===== config.mk =====
export PLATFORM = ihp-sg13g2
export DESIGN_NAME = seg_scan_ctrl
export DESIGN_NICKNAME = d
export VERILOG_FILES = /design/src/rtl/seg_scan_pkg.sv /design/src/rtl/seg_scan_timer.sv /design/src/rtl/seg_scan_ctrl.sv
export SDC_FILE = /design/constraint.sdc
export NUM_CORES = 1
export LEC_CHECK = 0
export ABC_AREA = 1
export BUFFER_PORTS_ARGS = -buffer_cell sg13g2_buf_2
export CAP_MARGIN = 20
export CORE_UTILIZATION = 45
export CTS_BUF_LIST = sg13g2_buf_4 sg13g2_buf_8
export DETAILED_ROUTE_END_ITERATION = 16
export PLACE_DENSITY = 0.64
export SLEW_MARGIN = 20
export SYNTH_ARGS = -nofsm -noshare
export SYNTH_HDL_FRONTEND = slang
export SYNTH_HIERARCHICAL = 1
export SYNTH_SLANG_ARGS = --single-unit

===== constraint.sdc =====
create_clock -name clk -period 3 [get_ports clk]
set_input_delay 0.45 -clock clk [delete_from_list [all_inputs] [get_ports clk]]
set_output_delay 0.45 -clock clk [all_outputs]
set_load 0.05 [all_outputs]

===== src/rtl/seg_scan_pkg.sv =====
// Shared types and helpers for the seven-segment scan controller.
package seg_scan_pkg;

   typedef enum logic [1:0] {
      IDLE  = 2'd0,
      BLANK = 2'd1,
      SHOW  = 2'd2
   } scan_state_t;

   // Physical pin level for a logical anode enable under the chosen polarity.
   function automatic logic anode_level(input logic asserted, input logic active_low);
      return asserted ^ active_low;
   endfunction

endpackage


===== src/rtl/seg_scan_timer.sv =====
// Loadable down-counter; done is high while the count sits at zero.
module seg_scan_timer #(
   parameter int unsigned W = 1
) (
   input  logic         clk,
   input  logic         reset_n,
   input  logic         load,
   input  logic [W-1:0] load_val,
   output logic         done
);

   logic [W-1:0] cnt_q, cnt_d;
   logic         done_q, done_d;

   always_comb begin
      cnt_d = cnt_q;
      if (load) begin
         cnt_d = load_val;
      end else if (cnt_q != '0) begin
         cnt_d = W'(cnt_q - W'(1));
      end
      done_d = (cnt_d == '0);
   end

   always_ff @(posedge clk or negedge reset_n) begin
      if (!reset_n) begin
         cnt_q  <= '0;
         done_q <= 1'b1;
      end else begin
         cnt_q  <= cnt_d;
         done_q <= done_d;
      end
   end

   assign done = done_q;

endmodule


===== src/rtl/seg_scan_ctrl.sv =====
// Time-multiplexed N-digit display scanner with per-digit blanking gap and per-frame snapshot.
// Optional macro SEG_SCAN_LZ_BLANK_EN enables leading-zero suppression of the upper digits.
module seg_scan_ctrl
   import seg_scan_pkg::*;
#(
   parameter int unsigned NUM_DIGITS       = 2,
   parameter int unsigned DIGIT_W          = 4,
   parameter int unsigned SHOW_CYCLES      = 20000,
   parameter int unsigned BLANK_CYCLES     = 200,
   parameter bit          ANODE_ACTIVE_LOW = 1'b1
) (
   input  logic                          clk,
   input  logic                          reset_n,
   input  logic                          en,
   input  logic [NUM_DIGITS*DIGIT_W-1:0] digits,
   output logic [DIGIT_W-1:0]            digit_out,
   output logic [NUM_DIGITS-1:0]         anode,
   output logic [$clog2(NUM_DIGITS)-1:0] digit_idx,
   output logic                          frame_start
);

   localparam int unsigned IDX_W      = $clog2(NUM_DIGITS);
   localparam int unsigned DATA_W     = NUM_DIGITS * DIGIT_W;
   localparam int unsigned MAX_CYC    = (SHOW_CYCLES > BLANK_CYCLES) ? SHOW_CYCLES : BLANK_CYCLES;
   localparam int unsigned TMR_W      = $clog2(MAX_CYC + 1);
   localparam int unsigned SHOW_LOAD  = SHOW_CYCLES - 1;
   localparam int unsigned BLANK_LOAD = (BLANK_CYCLES > 0) ? BLANK_CYCLES - 1 : 0;
   localparam int unsigned LAST_IDX   = NUM_DIGITS - 1;
   localparam logic        ANODE_OFF  = anode_level(1'b0, ANODE_ACTIVE_LOW);
   localparam logic        ANODE_ON   = anode_level(1'b1, ANODE_ACTIVE_LOW);

   scan_state_t           state_q, state_d;
   logic [IDX_W-1:0]      idx_q, idx_d;
   logic [DATA_W-1:0]     snap_q, snap_d;
   logic [DIGIT_W-1:0]    digit_out_q, digit_out_d;
   logic [NUM_DIGITS-1:0] anode_q, anode_d;
   logic                  frame_start_q, frame_start_d;
   logic                  new_frame;
   logic                  tmr_load, tmr_done, lz_hide;
   logic [TMR_W-1:0]      tmr_load_val;

   seg_scan_timer #(.W(TMR_W)) u_timer (
      .clk      (clk),
      .reset_n  (reset_n),
      .load     (tmr_load),
      .load_val (tmr_load_val),
      .done     (tmr_done)
   );

   // State register together with the slot index and frame snapshot.
   always_ff @(posedge clk or negedge reset_n) begin
      if (!reset_n) begin
         state_q <= IDLE;
         idx_q   <= '0;
         snap_q  <= '0;
      end else begin
         state_q <= state_d;
         idx_q   <= idx_d;
         snap_q  <= snap_d;
      end
   end

   // Next state; a zero-length gap sends each slot straight into SHOW.
   always_comb begin
      state_d      = state_q;
      idx_d        = idx_q;
      snap_d       = snap_q;
      new_frame    = 1'b0;
      tmr_load     = 1'b0;
      tmr_load_val = '0;
      case (state_q)
         IDLE: begin
            if (en) begin
               new_frame = 1'b1;
               idx_d     = '0;
               snap_d    = digits;
               tmr_load  = 1'b1;
               if (BLANK_CYCLES > 0) begin
                  state_d      = BLANK;
                  tmr_load_val = TMR_W'(BLANK_LOAD);
               end else begin
                  state_d      = SHOW;
                  tmr_load_val = TMR_W'(SHOW_LOAD);
               end
            end
         end
         BLANK: begin
            if (tmr_done) begin
               state_d      = SHOW;
               tmr_load     = 1'b1;
               tmr_load_val = TMR_W'(SHOW_LOAD);
            end
         end
         SHOW: begin
            if (tmr_done) begin
               tmr_load = 1'b1;
               if (idx_q == IDX_W'(LAST_IDX)) begin
                  idx_d     = '0;
                  snap_d    = digits;
                  new_frame = 1'b1;
               end else begin
                  idx_d = IDX_W'(idx_q + IDX_W'(1));
               end
               if (BLANK_CYCLES > 0) begin
                  state_d      = BLANK;
                  tmr_load_val = TMR_W'(BLANK_LOAD);
               end else begin
                  state_d      = SHOW;
                  tmr_load_val = TMR_W'(SHOW_LOAD);
               end
            end
         end
         default: state_d = IDLE;
      endcase
      if (!en) begin
         state_d   = IDLE;
         idx_d     = '0;
         snap_d    = snap_q;
         new_frame = 1'b0;
         tmr_load  = 1'b0;
      end
   end

`ifdef SEG_SCAN_LZ_BLANK_EN
   // Hide a slot when it and every more-significant digit are zero; slot 0 always shows.
   always_comb begin
      lz_hide = (idx_d != '0);
      for (int unsigned k = 0; k < NUM_DIGITS; k++) begin
         if ((k >= 32'(idx_d)) && (snap_d[k*DIGIT_W +: DIGIT_W] != '0)) begin
            lz_hide = 1'b0;
         end
      end
   end
`else
   assign lz_hide = 1'b0;
`endif

   // Output decode from the upcoming state so every output leaves a flop.
   always_comb begin
      anode_d       = {NUM_DIGITS{ANODE_OFF}};
      digit_out_d   = digit_out_q;
      frame_start_d = new_frame;
      if (state_d != IDLE) begin
         digit_out_d = snap_d[idx_d*DIGIT_W +: DIGIT_W];
      end
      if ((state_d == SHOW) && !lz_hide) begin
         anode_d[idx_d] = ANODE_ON;
      end
   end

   always_ff @(posedge clk or negedge reset_n) begin
      if (!reset_n) begin
         anode_q       <= {NUM_DIGITS{ANODE_OFF}};
         digit_out_q   <= '0;
         frame_start_q <= 1'b0;
      end else begin
         anode_q       <= anode_d;
         digit_out_q   <= digit_out_d;
         frame_start_q <= frame_start_d;
      end
   end

   assign anode       = anode_q;
   assign digit_out   = digit_out_q;
   assign digit_idx   = idx_q;
   assign frame_start = frame_start_q;

endmodule

Word-level counts from Yosys, hierarchy flattened:

Cells that the tools add are included.

* register bits: 34
* bits of input ports: 11

* add/sub/neg operators: 2
* order comparisons: 2
* equality and inequality tests: 3
* shift operators: 1
* mux-type cells: 28
* bitwise logic cells: 1
* reductions and logical operators: 6

Operators by type and width (number)
* $mux 15: 3
* $pmux 15 s3: 1
* $mux 8: 5
* $pmux 8 s2: 1
* $logic_not 15->1: 1
* $reduce_bool 15->1: 1
* $sub 15x1->15 const B: 1
* $mux 1: 9
* $mux 2: 4
* $shiftx 8x4->4: 1
* $pmux 1 s2: 3
* $pmux 2 s3: 1
* $eq 2x2->1 const B: 2
* $eq 2x1->1 const B: 1
* $logic_not 2->1: 1
* $lt 1x2->1 const B: 1
* $not 2->2: 1
* $reduce_bool 2->1: 1
* $reduce_or 2->1: 1
* $add 1x1->1 const B: 1
* $demux 1 s1: 1
* $ge 1x1->1 const B: 1
* $logic_and 1x1->1: 1

Longest topological paths before layout:

Gate-level depths: netlist (run 1).

* depth in word-level cells: 11
* depth in mapped cells: 15
* depth with buffers taken out: 14

By module:

Netlist (run 1), hierarchy kept.

By module, submodules not included
* seg_scan_timer: times used 1, cells each 127, area an instance 1781.7 µm², seq. area each 783.8 µm²
* seg_scan_ctrl: times used 1, cells each 115, area an instance 1618.4 µm², seq. area each 881.8 µm²

Worst setup path after synthesis (run 1):

No wires, ideal clock.

* kind: input to register
* start: input en
* end: register u_timer.done_q, in the netlist u_timer/done
* library setup time: 0.120 ns
* arrival time: 1.372 ns
* required time: 2.880 ns
* path slack: 1.508 ns
* stages: 14
* path buffers: 1
* path through: inv_4 nor2_2 nand2_1 nand2_1 nor2_1 nor2_1 buf_4 inv_1 nand3_1 nand2_2 nor2_2 nand2_1 nor2_1 nand2_1

* cells in the longest elaborated chain, start to end: 4
* elaborated cells on any way between the ends: 5

RTL lines
* start: declaration: RTL line seg_scan_ctrl.sv:14 `input logic en,`
* $mux 8: RTL line seg_scan_ctrl.sv:73 `if (en) begin`
* $pmux 15 s3: RTL line seg_scan_ctrl.sv:71 `case (state_q)`
* net tmr_load_val[6]: RTL line seg_scan_ctrl.sv:40 `logic [TMR_W-1:0] tmr_load_val;`
* $mux 15: RTL line seg_scan_timer.sv:17 `if (load) begin`
* net u_timer.cnt_d[6]: RTL line seg_scan_timer.sv:12 `logic [W-1:0] cnt_q, cnt_d;`
* $logic_not 15->1: RTL line seg_scan_timer.sv:22 `done_d = (cnt_d == '0);`
* end signal: assignment: RTL line seg_scan_timer.sv:31 `done_q <= done_d;`
* end: declaration: RTL line seg_scan_timer.sv:13 `logic done_q, done_d;`

The timed path passes the listed nets, and every way through them passes these cells.
A chain may end at the register's enable or synchronous reset.

Final worst setup path (run 1):

* start: register u_timer.cnt_q[0]
* end: register u_timer.done_q, in the netlist u_timer/done

* cells in the longest elaborated chain, start to end: 4
* elaborated cells on any way between the ends: 5

RTL lines
* start: declaration: RTL line seg_scan_timer.sv:12
* start signal: assignment: RTL line seg_scan_timer.sv:30 `cnt_q <= cnt_d;`
* $sub 15x1->15 or $reduce_bool 15->1 (tied branches): RTL line seg_scan_timer.sv:20, seg_scan_timer.sv:19
* $mux 15 *: RTL line seg_scan_timer.sv:19 `end else if (cnt_q != '0) begin`
* $mux 15 *: RTL line seg_scan_timer.sv:17
* net u_timer.cnt_d[6]: RTL line seg_scan_timer.sv:12
* $logic_not 15->1 *: RTL line seg_scan_timer.sv:22

Mark *: on every way through the listed nets, which the timed path passes. The rest lies on a longest branch.

==> flow_summary_export.csv, run 1 <==
group,metric,value,unit
floorplan,die_w,122,µm
final_layout,final_common_cell,"nand2_1",
floorplan,io_pins,19,
sta,maxSlewHeadroom,0.898,
yosys,syn_area,3400,µm²
floorplan,taps,0,
power_and_ir_drop,ir_worst_vdd,0.00391,V
global_routing,antenna_found_initial,0,
yosys,synthCells,242,
cts,clk_pin_slew,0.04,ns
sta,skew,0.00812,ns
placed_design,place_congestion,0.447,
route,wire_per_inst,19.0,µm
floorplan,start_util,0.473,
yosys,syn_area_per_cell,14.1,µm²
cts,cts_resized,0,
yosys,synth-seq-cells,34,
final_layout,finalNetCount,295,
sta,rsz0062_at_grt,"no",
global_routing,grt_max_degree,9,
worst_setup_path,endpoint_kind,"register",
cts,cts-buffers-inserted,9,
yosys,ys_types,24,
final_layout,areaGrowthSynthToFinish,11.7,%
cts,ctsHoldBuffers,0,
placed_design,dp_hpwl,4.22,mm
sta,tns,0,ns
final_layout,post_route_cells_drive_above_1_share,0.188,
sta,setup_violations,0,
cts,cts_buffer_depth,2,
route,vias_per_cell,5.18,
cts,cts_tree,"built",
route,wirelength,5.46,mm
global_routing,overflow,0,
worst_setup_path,cp.required,3.11,ns
sta,worstMarginPinSlew,0.256,ns
global_routing,grt_pass1_vias,1622,
yosys,synth-warning-count,4,
worst_setup_path,arrival,1.90,ns
route,drtIter0Drc,55,
sta,hold_viol,0,
route,drc,0,
final_layout,most-common-layout-cells,"nand2_1, inv_1, dfrbpq_1, nand3_1, buf_2",
sta,min_period,1.79,ns
final_layout,nFillCells,435,
run,maxCapViolCount,0,
route,metal4WireLength,29,µm
global_routing,grt_pass1_wl,9.04,mm
cts,cts.sinks,34,
min_path,min_path_type,"reg -> reg",
cts,clock-root-buffer,"buf_4",
sta,max_freq,557,MHz
floorplan,die_h,122,µm
cts,clk_latency,0.23,ns
route,ant_nets,0,
worst_setup_path,worst-path-max-fanout,8,
route,wl_metal2,3.09,mm
power_and_ir_drop,p_leak,226,nW
placed_design,io_buffers,18,
sta,drv_fanout,0,
sta,drv_slew,0,
power_and_ir_drop,power_density,368,nW/µm²
yosys,ys_seq_area_frac,0.490,
status,status,"finished clean",
worst_setup_path,startpoint_type,"register",
floorplan,die_area,14900,µm²
worst_setup_path,worstSetupPathType,"reg -> reg",
global_routing,track_usage,0.0566,
final_layout,antenna_cells,0,
sta,fin_crit_sh,0.598,
route,drtPass1Iterations,4,
cts,htree_levels,3,
cts,postCtsSetupRepairBufs,0,
final_layout,final_util,0.529,
route,vias,1493,
floorplan,coreArea,7190,µm²
route,wl_metal3,2.34,mm
floorplan,num_rows,22,
[worst paths after layout]
| path | from | to | slack [ns] | cells after the start |
|---|---|---|---|---|
| max | u_timer/cnt_q[0]$_DFF_PN0_ | u_timer/done$_DFF_PN1_ | 1.21 | 13 |
| min | digit_out[3]$_DFFE_PN0P_ | digit_out[3]$_DFFE_PN0P_ | 0.30 | 2 |
| max reg2reg | u_timer/cnt_q[0]$_DFF_PN0_ | u_timer/done$_DFF_PN1_ | 1.21 | 13 |
| min reg2reg | digit_out[3]$_DFFE_PN0P_ | digit_out[3]$_DFFE_PN0P_ | 0.30 | 2 |
| max in group asynchronous | reset_n | u_timer/cnt_q[6]$_DFF_PN0_ | 2.07 | 3 |
| min in group asynchronous | reset_n | digit_out[3]$_DFFE_PN0P_ | 0.44 | 1 |
[cells by family after synthesis]
logic type | Yosys count | synth area share
AOI/OAI and AO/OA | 7 | 0.0208
xor gates and xnor gates | 6 | 0.0256
buffers and inverters | 46 | 0.0870
DFF | 34 | 0.490
other | 1 | 0.00213
and+or+nand+nor | 148 | 0.375
[per-layer routing]
layer	share of wire	vias up	global-route usage
Metal3	0.43	8	0.0862
Metal2	0.57	640	0.147
Metal5	0	-	0
Metal1	-	845	-
Metal4	0.0053	0	0
[worst max-delay path, stage by stage, from the launching register on]
cell      delay (ns)
dfrbpq_1        0.20
nor2_2          0.09
nand4_1         0.21
nor3_2          0.14
nand4_1         0.20
nor3_2          0.18
nand2_2         0.08
buf_1           0.14
nand3_1         0.08
nand2_2         0.06
nor2_2          0.06
nand2_1         0.07
nor2_1          0.09
nand2_1         0.07
[report_power, final]
| part | switching (W) | internal, W |
|---|---|---|
| Combinational | 0.000218 | 0.000141 |
| Sequential | 0.0000485 | 0.000763 |
| Clock | 0.000113 | 0.000116 |
| Total | 0.000380 | 0.00102 |
[per-stage QoR]
stage / instances / hold WS, ns / area, µm² / power [W] / setup WS, ns
after floorplan: 245 / 0.322 / 3420 / 0.00108 / 1.51
after global placement: 273 / 0.289 / 3630 / 0.00117 / 1.14
after detailed placement: 273 / 0.290 / 3630 / 0.00117 / 1.14
after CTS: 288 / 0.305 / 3800 / 0.00141 / 1.20
after global routing: 288 / 0.321 / 3800 / 0.00147 / 1.03
final: 288 / 0.302 / 3800 / 0.00140 / 1.21
[final cells by class]
cell class | count | area (µm²) | share of cell area
Clock inverter | 6 | 32.7 | 0.00860
Sequential cell | 34 | 1670 | 0.439
Timing Repair Buffer | 30 | 250 | 0.0659
Multi-Input combinational cell | 161 | 1430 | 0.377
Clock buffer | 9 | 131 | 0.0344
Inverter | 44 | 258 | 0.0678
Tie cell | 4 | 29.0 | 0.00764
[cell usage after synthesis]
library cell / instances / area, µm²
xnor2_1: 6 / 87.1
a21oi_2: 1 / 14.5
inv_1: 42 / 229
nand2b_1: 6 / 54.4
buf_4: 1 / 14.5
dfrbpq_1: 34 / 1670
o21ai_1: 3 / 27.2
nand4_1: 2 / 21.8
a21oi_1: 2 / 18.1
tielo: 1 / 7.26
inv_4: 1 / 10.9
nor3_2: 3 / 49.0
nor3_1: 1 / 9.07
nand2_2: 14 / 152
nor2_1: 10 / 72.6
nor2b_2: 1 / 12.7
nor2b_1: 2 / 18.1
nor2_2: 6 / 65.3
nand3_1: 24 / 218
nand2_1: 74 / 537
a22oi_1: 1 / 10.8
buf_8: 1 / 23.6
nand3b_1: 5 / 63.5
inv_8: 1 / 18.1
[flip-flops by register name (all words and copies together) (netlist names)]
name	count
anode	2
digit_idx	1
digit_out	4
frame_start	1
snap_q	8
state_q	2
u_timer/cnt_q	15
u_timer/done	1
No activity file was read; power rests on OpenSTA's default activity.
==> run 2: changes to the inputs <==
--- a/config.mk
+++ b/config.mk
@@ -5,13 +5,13 @@
 export SDC_FILE = /design/constraint.sdc
 export NUM_CORES = 1
 export LEC_CHECK = 0
-export ABC_AREA = 1
+export ABC_AREA = 0
 export BUFFER_PORTS_ARGS = -buffer_cell sg13g2_buf_2
 export CAP_MARGIN = 20
 export CORE_UTILIZATION = 45
 export CTS_BUF_LIST = sg13g2_buf_4 sg13g2_buf_8
 export DETAILED_ROUTE_END_ITERATION = 16
-export PLACE_DENSITY = 0.64
+export PLACE_DENSITY = 0.67
 export SLEW_MARGIN = 20
 export SYNTH_ARGS = -nofsm -noshare
 export SYNTH_HDL_FRONTEND = slang
==> constraint.sdc (replaced) <==
create_clock -name clk -period 1.5 [get_ports clk]
set_input_delay 0.225 -clock clk [delete_from_list [all_inputs] [get_ports clk]]
set_output_delay 0.225 -clock clk [all_outputs]
set_load 0.05 [all_outputs]
==> run 2 against run 1 <==
  * Die area fell by 6.7%
  * Largest power group unchanged
  * First-iteration DRC count up 33%
  * Via count decreased by 14%
  * Critical path type unchanged
  * Clock power is 95% higher
  * Cell area shrank 7.0%
==> flow_summary_export.csv, run 2 <==
group,metric,value,unit
status,status,"finished clean",
placed_design,dpl_cell_area,3370,µm²
yosys,syn_area_per_cell,18.8,µm²
yosys,ys_seq_area_frac,0.540,
final_layout,largest_register,"u_timer/cnt_q",
cts,htree_levels,3,
yosys,synth_comb_area_leader,"simple AND/OR/NAND/NOR gates",
global_routing,overflow,0,
sta,setup_violations,0,
yosys,synthMuxAreaShare,0.111,
final_layout,final_common_cell,"dfrbpq_1",
worst_setup_path,cp.required,1.60,ns
global_routing,grt_pass1_vias,1318,
global_routing,track_usage,0.0504,
cts,ctsHoldBuffers,0,
min_path,hp-start,"digits[4]",
global_routing,grt_pass1_wl,7.91,mm
route,drtIter0Drc,73,
final_layout,fin_area,3530,µm²
yosys,synth-warning-count,4,
floorplan,io_pins,19,
worst_setup_path,path_cells,"inv_1 -> nand2_1 -> a21oi_1 -> or2_1 -> buf_1 -> nor4_1 -> and4_1 -> o21ai_1 -> or3_1",
route,drc,0,
yosys,synth.area.top_cells,"dfrbpq_1, mux2_1, o21ai_1",
sta,min_period,1.32,ns
floorplan,die_h,118,µm
yosys,yosysMostFrequentCell,"dfrbpq_1",
worst_setup_path,slowest_delay,0.25,ns
min_path,min_to,"snap_q[4]$_DFF_PN0_",
yosys,synth.top_cell.area_share,0.540,
yosys,synthCells,164,
sta,worstMarginPinSlew,0.246,ns
power_and_ir_drop,ir_worst_vdd,0.00358,V
final_layout,post_route_cells_drive_above_1_share,0.199,
floorplan,num_rows,21,
sta,max_freq,758,MHz
worst_setup_path,cpLargestDelayFamily,"simple AND/OR/NAND/NOR gates",
yosys,yosysTopAreaCell,"dfrbpq_1",
floorplan,die_w,118,µm
yosys,synth-simple-area-share,0.182,
cts,clock-root-buffer,"buf_4",
sta,skew,0.00842,ns
floorplan,die_area,13900,µm²
route,wirelength,4.81,mm
route,ant_nets,0,
floorplan,start_util,0.473,
route,vias_per_cell,5.93,
yosys,synth_compound_area_frac,0.0936,
sta,tns,0,ns
cts,cts_tree,"built",
route,metal4WireLength,55,µm
worst_setup_path,startpoint_type,"register",
final_layout,antenna_cells,0,
min_path,whs_path_depth,2,
sta,drv_slew,0,
global_routing,antenna_found_initial,0,
sta,fin_crit_sh,0.879,
worst_setup_path,r2r-start,"state_q[1]$_DFF_PN0_",
worst_setup_path,critPathBufInv,2,
route,wl_metal2,2.68,mm
route,wire_per_inst,22.3,µm
worst_setup_path,crit_slowest_cell,"dfrbpq_1",
final_layout,largest_register_ffs,15,
worst_setup_path,r2r_cells,9,
final_layout,stdcell_count,216,
final_layout,areaGrowthSynthToFinish,14.6,%
floorplan,coreArea,6520,µm²
sta,hold_viol,0,
yosys,ys_top_cells_by_count,"dfrbpq_1, o21ai_1, nand2_1, mux2_1, inv_1",
placed_design,placed_cells,201,
worst_setup_path,arrival,1.42,ns
worst_setup_path,worst-path-max-fanout,6,
placed_design,place_congestion,0.447,
worst_setup_path,reg2reg_slack,0.18,ns
worst_setup_path,r2r_end,"u_timer/done$_DFF_PN1_",
yosys,ys_types,30,
run,maxCapViolCount,0,
final_layout,nFillCells,377,
placed_design,dp_hpwl,3.69,mm
placed_design,io_buffers,18,
cts,cts_resized,0,
global_routing,grt_max_degree,9,
floorplan,taps,0,
cts,cts_buffer_depth,2,
yosys,syn_area,3080,µm²
route,drtPass1Iterations,4,
cts,postCtsSetupRepairBufs,0,
cts,cts-buffers-inserted,9,
route,wl_metal3,2.08,mm
yosys,synthXorXnorAreaFrac,0.0377,
final_layout,finalNetCount,223,
worst_setup_path,endpoint_kind,"register",
final_layout,most-common-layout-cells,"dfrbpq_1, buf_2, o21ai_1, nand2_1, inv_1",
cts,clk_latency,0.22,ns
route,vias,1281,
sta,rsz0062_at_grt,"no",
yosys,synth-seq-cells,34,
sta,maxSlewHeadroom,0.902,
cts,clk_pin_slew,0.04,ns
cts,cts.sinks,34,
min_path,min_path_type,"in -> reg",
yosys,ys.flop_type,"dfrbpq_1",
power_and_ir_drop,power_density,822,nW/µm²
sta,drv_fanout,0,
power_and_ir_drop,p_leak,200,nW
worst_setup_path,worstSetupPathType,"reg -> reg",
[run 2: cell types whose count changed after synthesis, sizes merged, moves of 7 or more]
cell / delta
nand2: -70
inv: -35
nand3: -23
mux2: +18
o21ai: +17
nor2: -11
nor4: +7
[run 2: layout make-up]
| type | instances | area [µm²] | share of cell area |
|---|---|---|---|
| tie | 7 | 50.8 | 0.0144 |
| timing repair buffer | 35 | 292 | 0.0827 |
| clock inverter | 6 | 32.7 | 0.00924 |
| clock buffer | 9 | 131 | 0.0370 |
| sequential | 34 | 1670 | 0.471 |
| multi-input combinational | 116 | 1310 | 0.371 |
| inverter | 9 | 49.0 | 0.0139 |
[run 2: logic make-up (layout without fill, tap and decap cells)]
logic type	count (synthesis)	count (layout)
xor+xnor	8	8
buf+inv	13	59
compound gates	30	30
other cells	1	7
flops	34	34
mux	18	18
simple gates	60	60
[run 2: layer usage]
layer / track usage / part of all wire
Metal4: 0.000686 / 0.011
Metal2: 0.133 / 0.56
Metal3: 0.0753 / 0.43
Metal5: 0 / 0
[run 2: how the worst max path moves through the flow]
stage               slack (ns)                    from                           to  cells after the start
global route              0.02    state_q[1]$_DFF_PN0_       u_timer/done$_DFF_PN1_                      9
CTS                       0.17  u_timer/done$_DFF_PN1_  u_timer/cnt_q[11]$_DFF_PN0_                     10
global placement          0.17                      en   u_timer/cnt_q[4]$_DFF_PN0_                     10
finish                    0.18    state_q[1]$_DFF_PN0_       u_timer/done$_DFF_PN1_                      9
floorplan                 0.03  u_timer/done$_DFF_PN1_       u_timer/done$_DFF_PN1_                     11
detailed placement        0.12                      en  u_timer/cnt_q[11]$_DFF_PN0_                     10
[run 2: report_power, final]
part / internal, W / switching, W
clock: 0.000231 / 0.000214
sequential: 0.00161 / 0.000150
combinational: 0.000332 / 0.000363
total: 0.00217 / 0.000728
[run 2: stage by stage]
| step | util | hold slack [ns] | setup slack [ns] | power [W] |
|---|---|---|---|---|
| after global placement | 0.517 | 0.307 | 0.167 | 0.00243 |
| final | 0.542 | 0.219 | 0.181 | 0.00290 |
| after detailed placement | 0.517 | 0.311 | 0.121 | 0.00247 |
| after global routing | 0.542 | 0.202 | 0.0230 | 0.00305 |
| after CTS | 0.542 | 0.210 | 0.165 | 0.00292 |
| after floorplan | - | 0.314 | 0.0267 | 0.00228 |
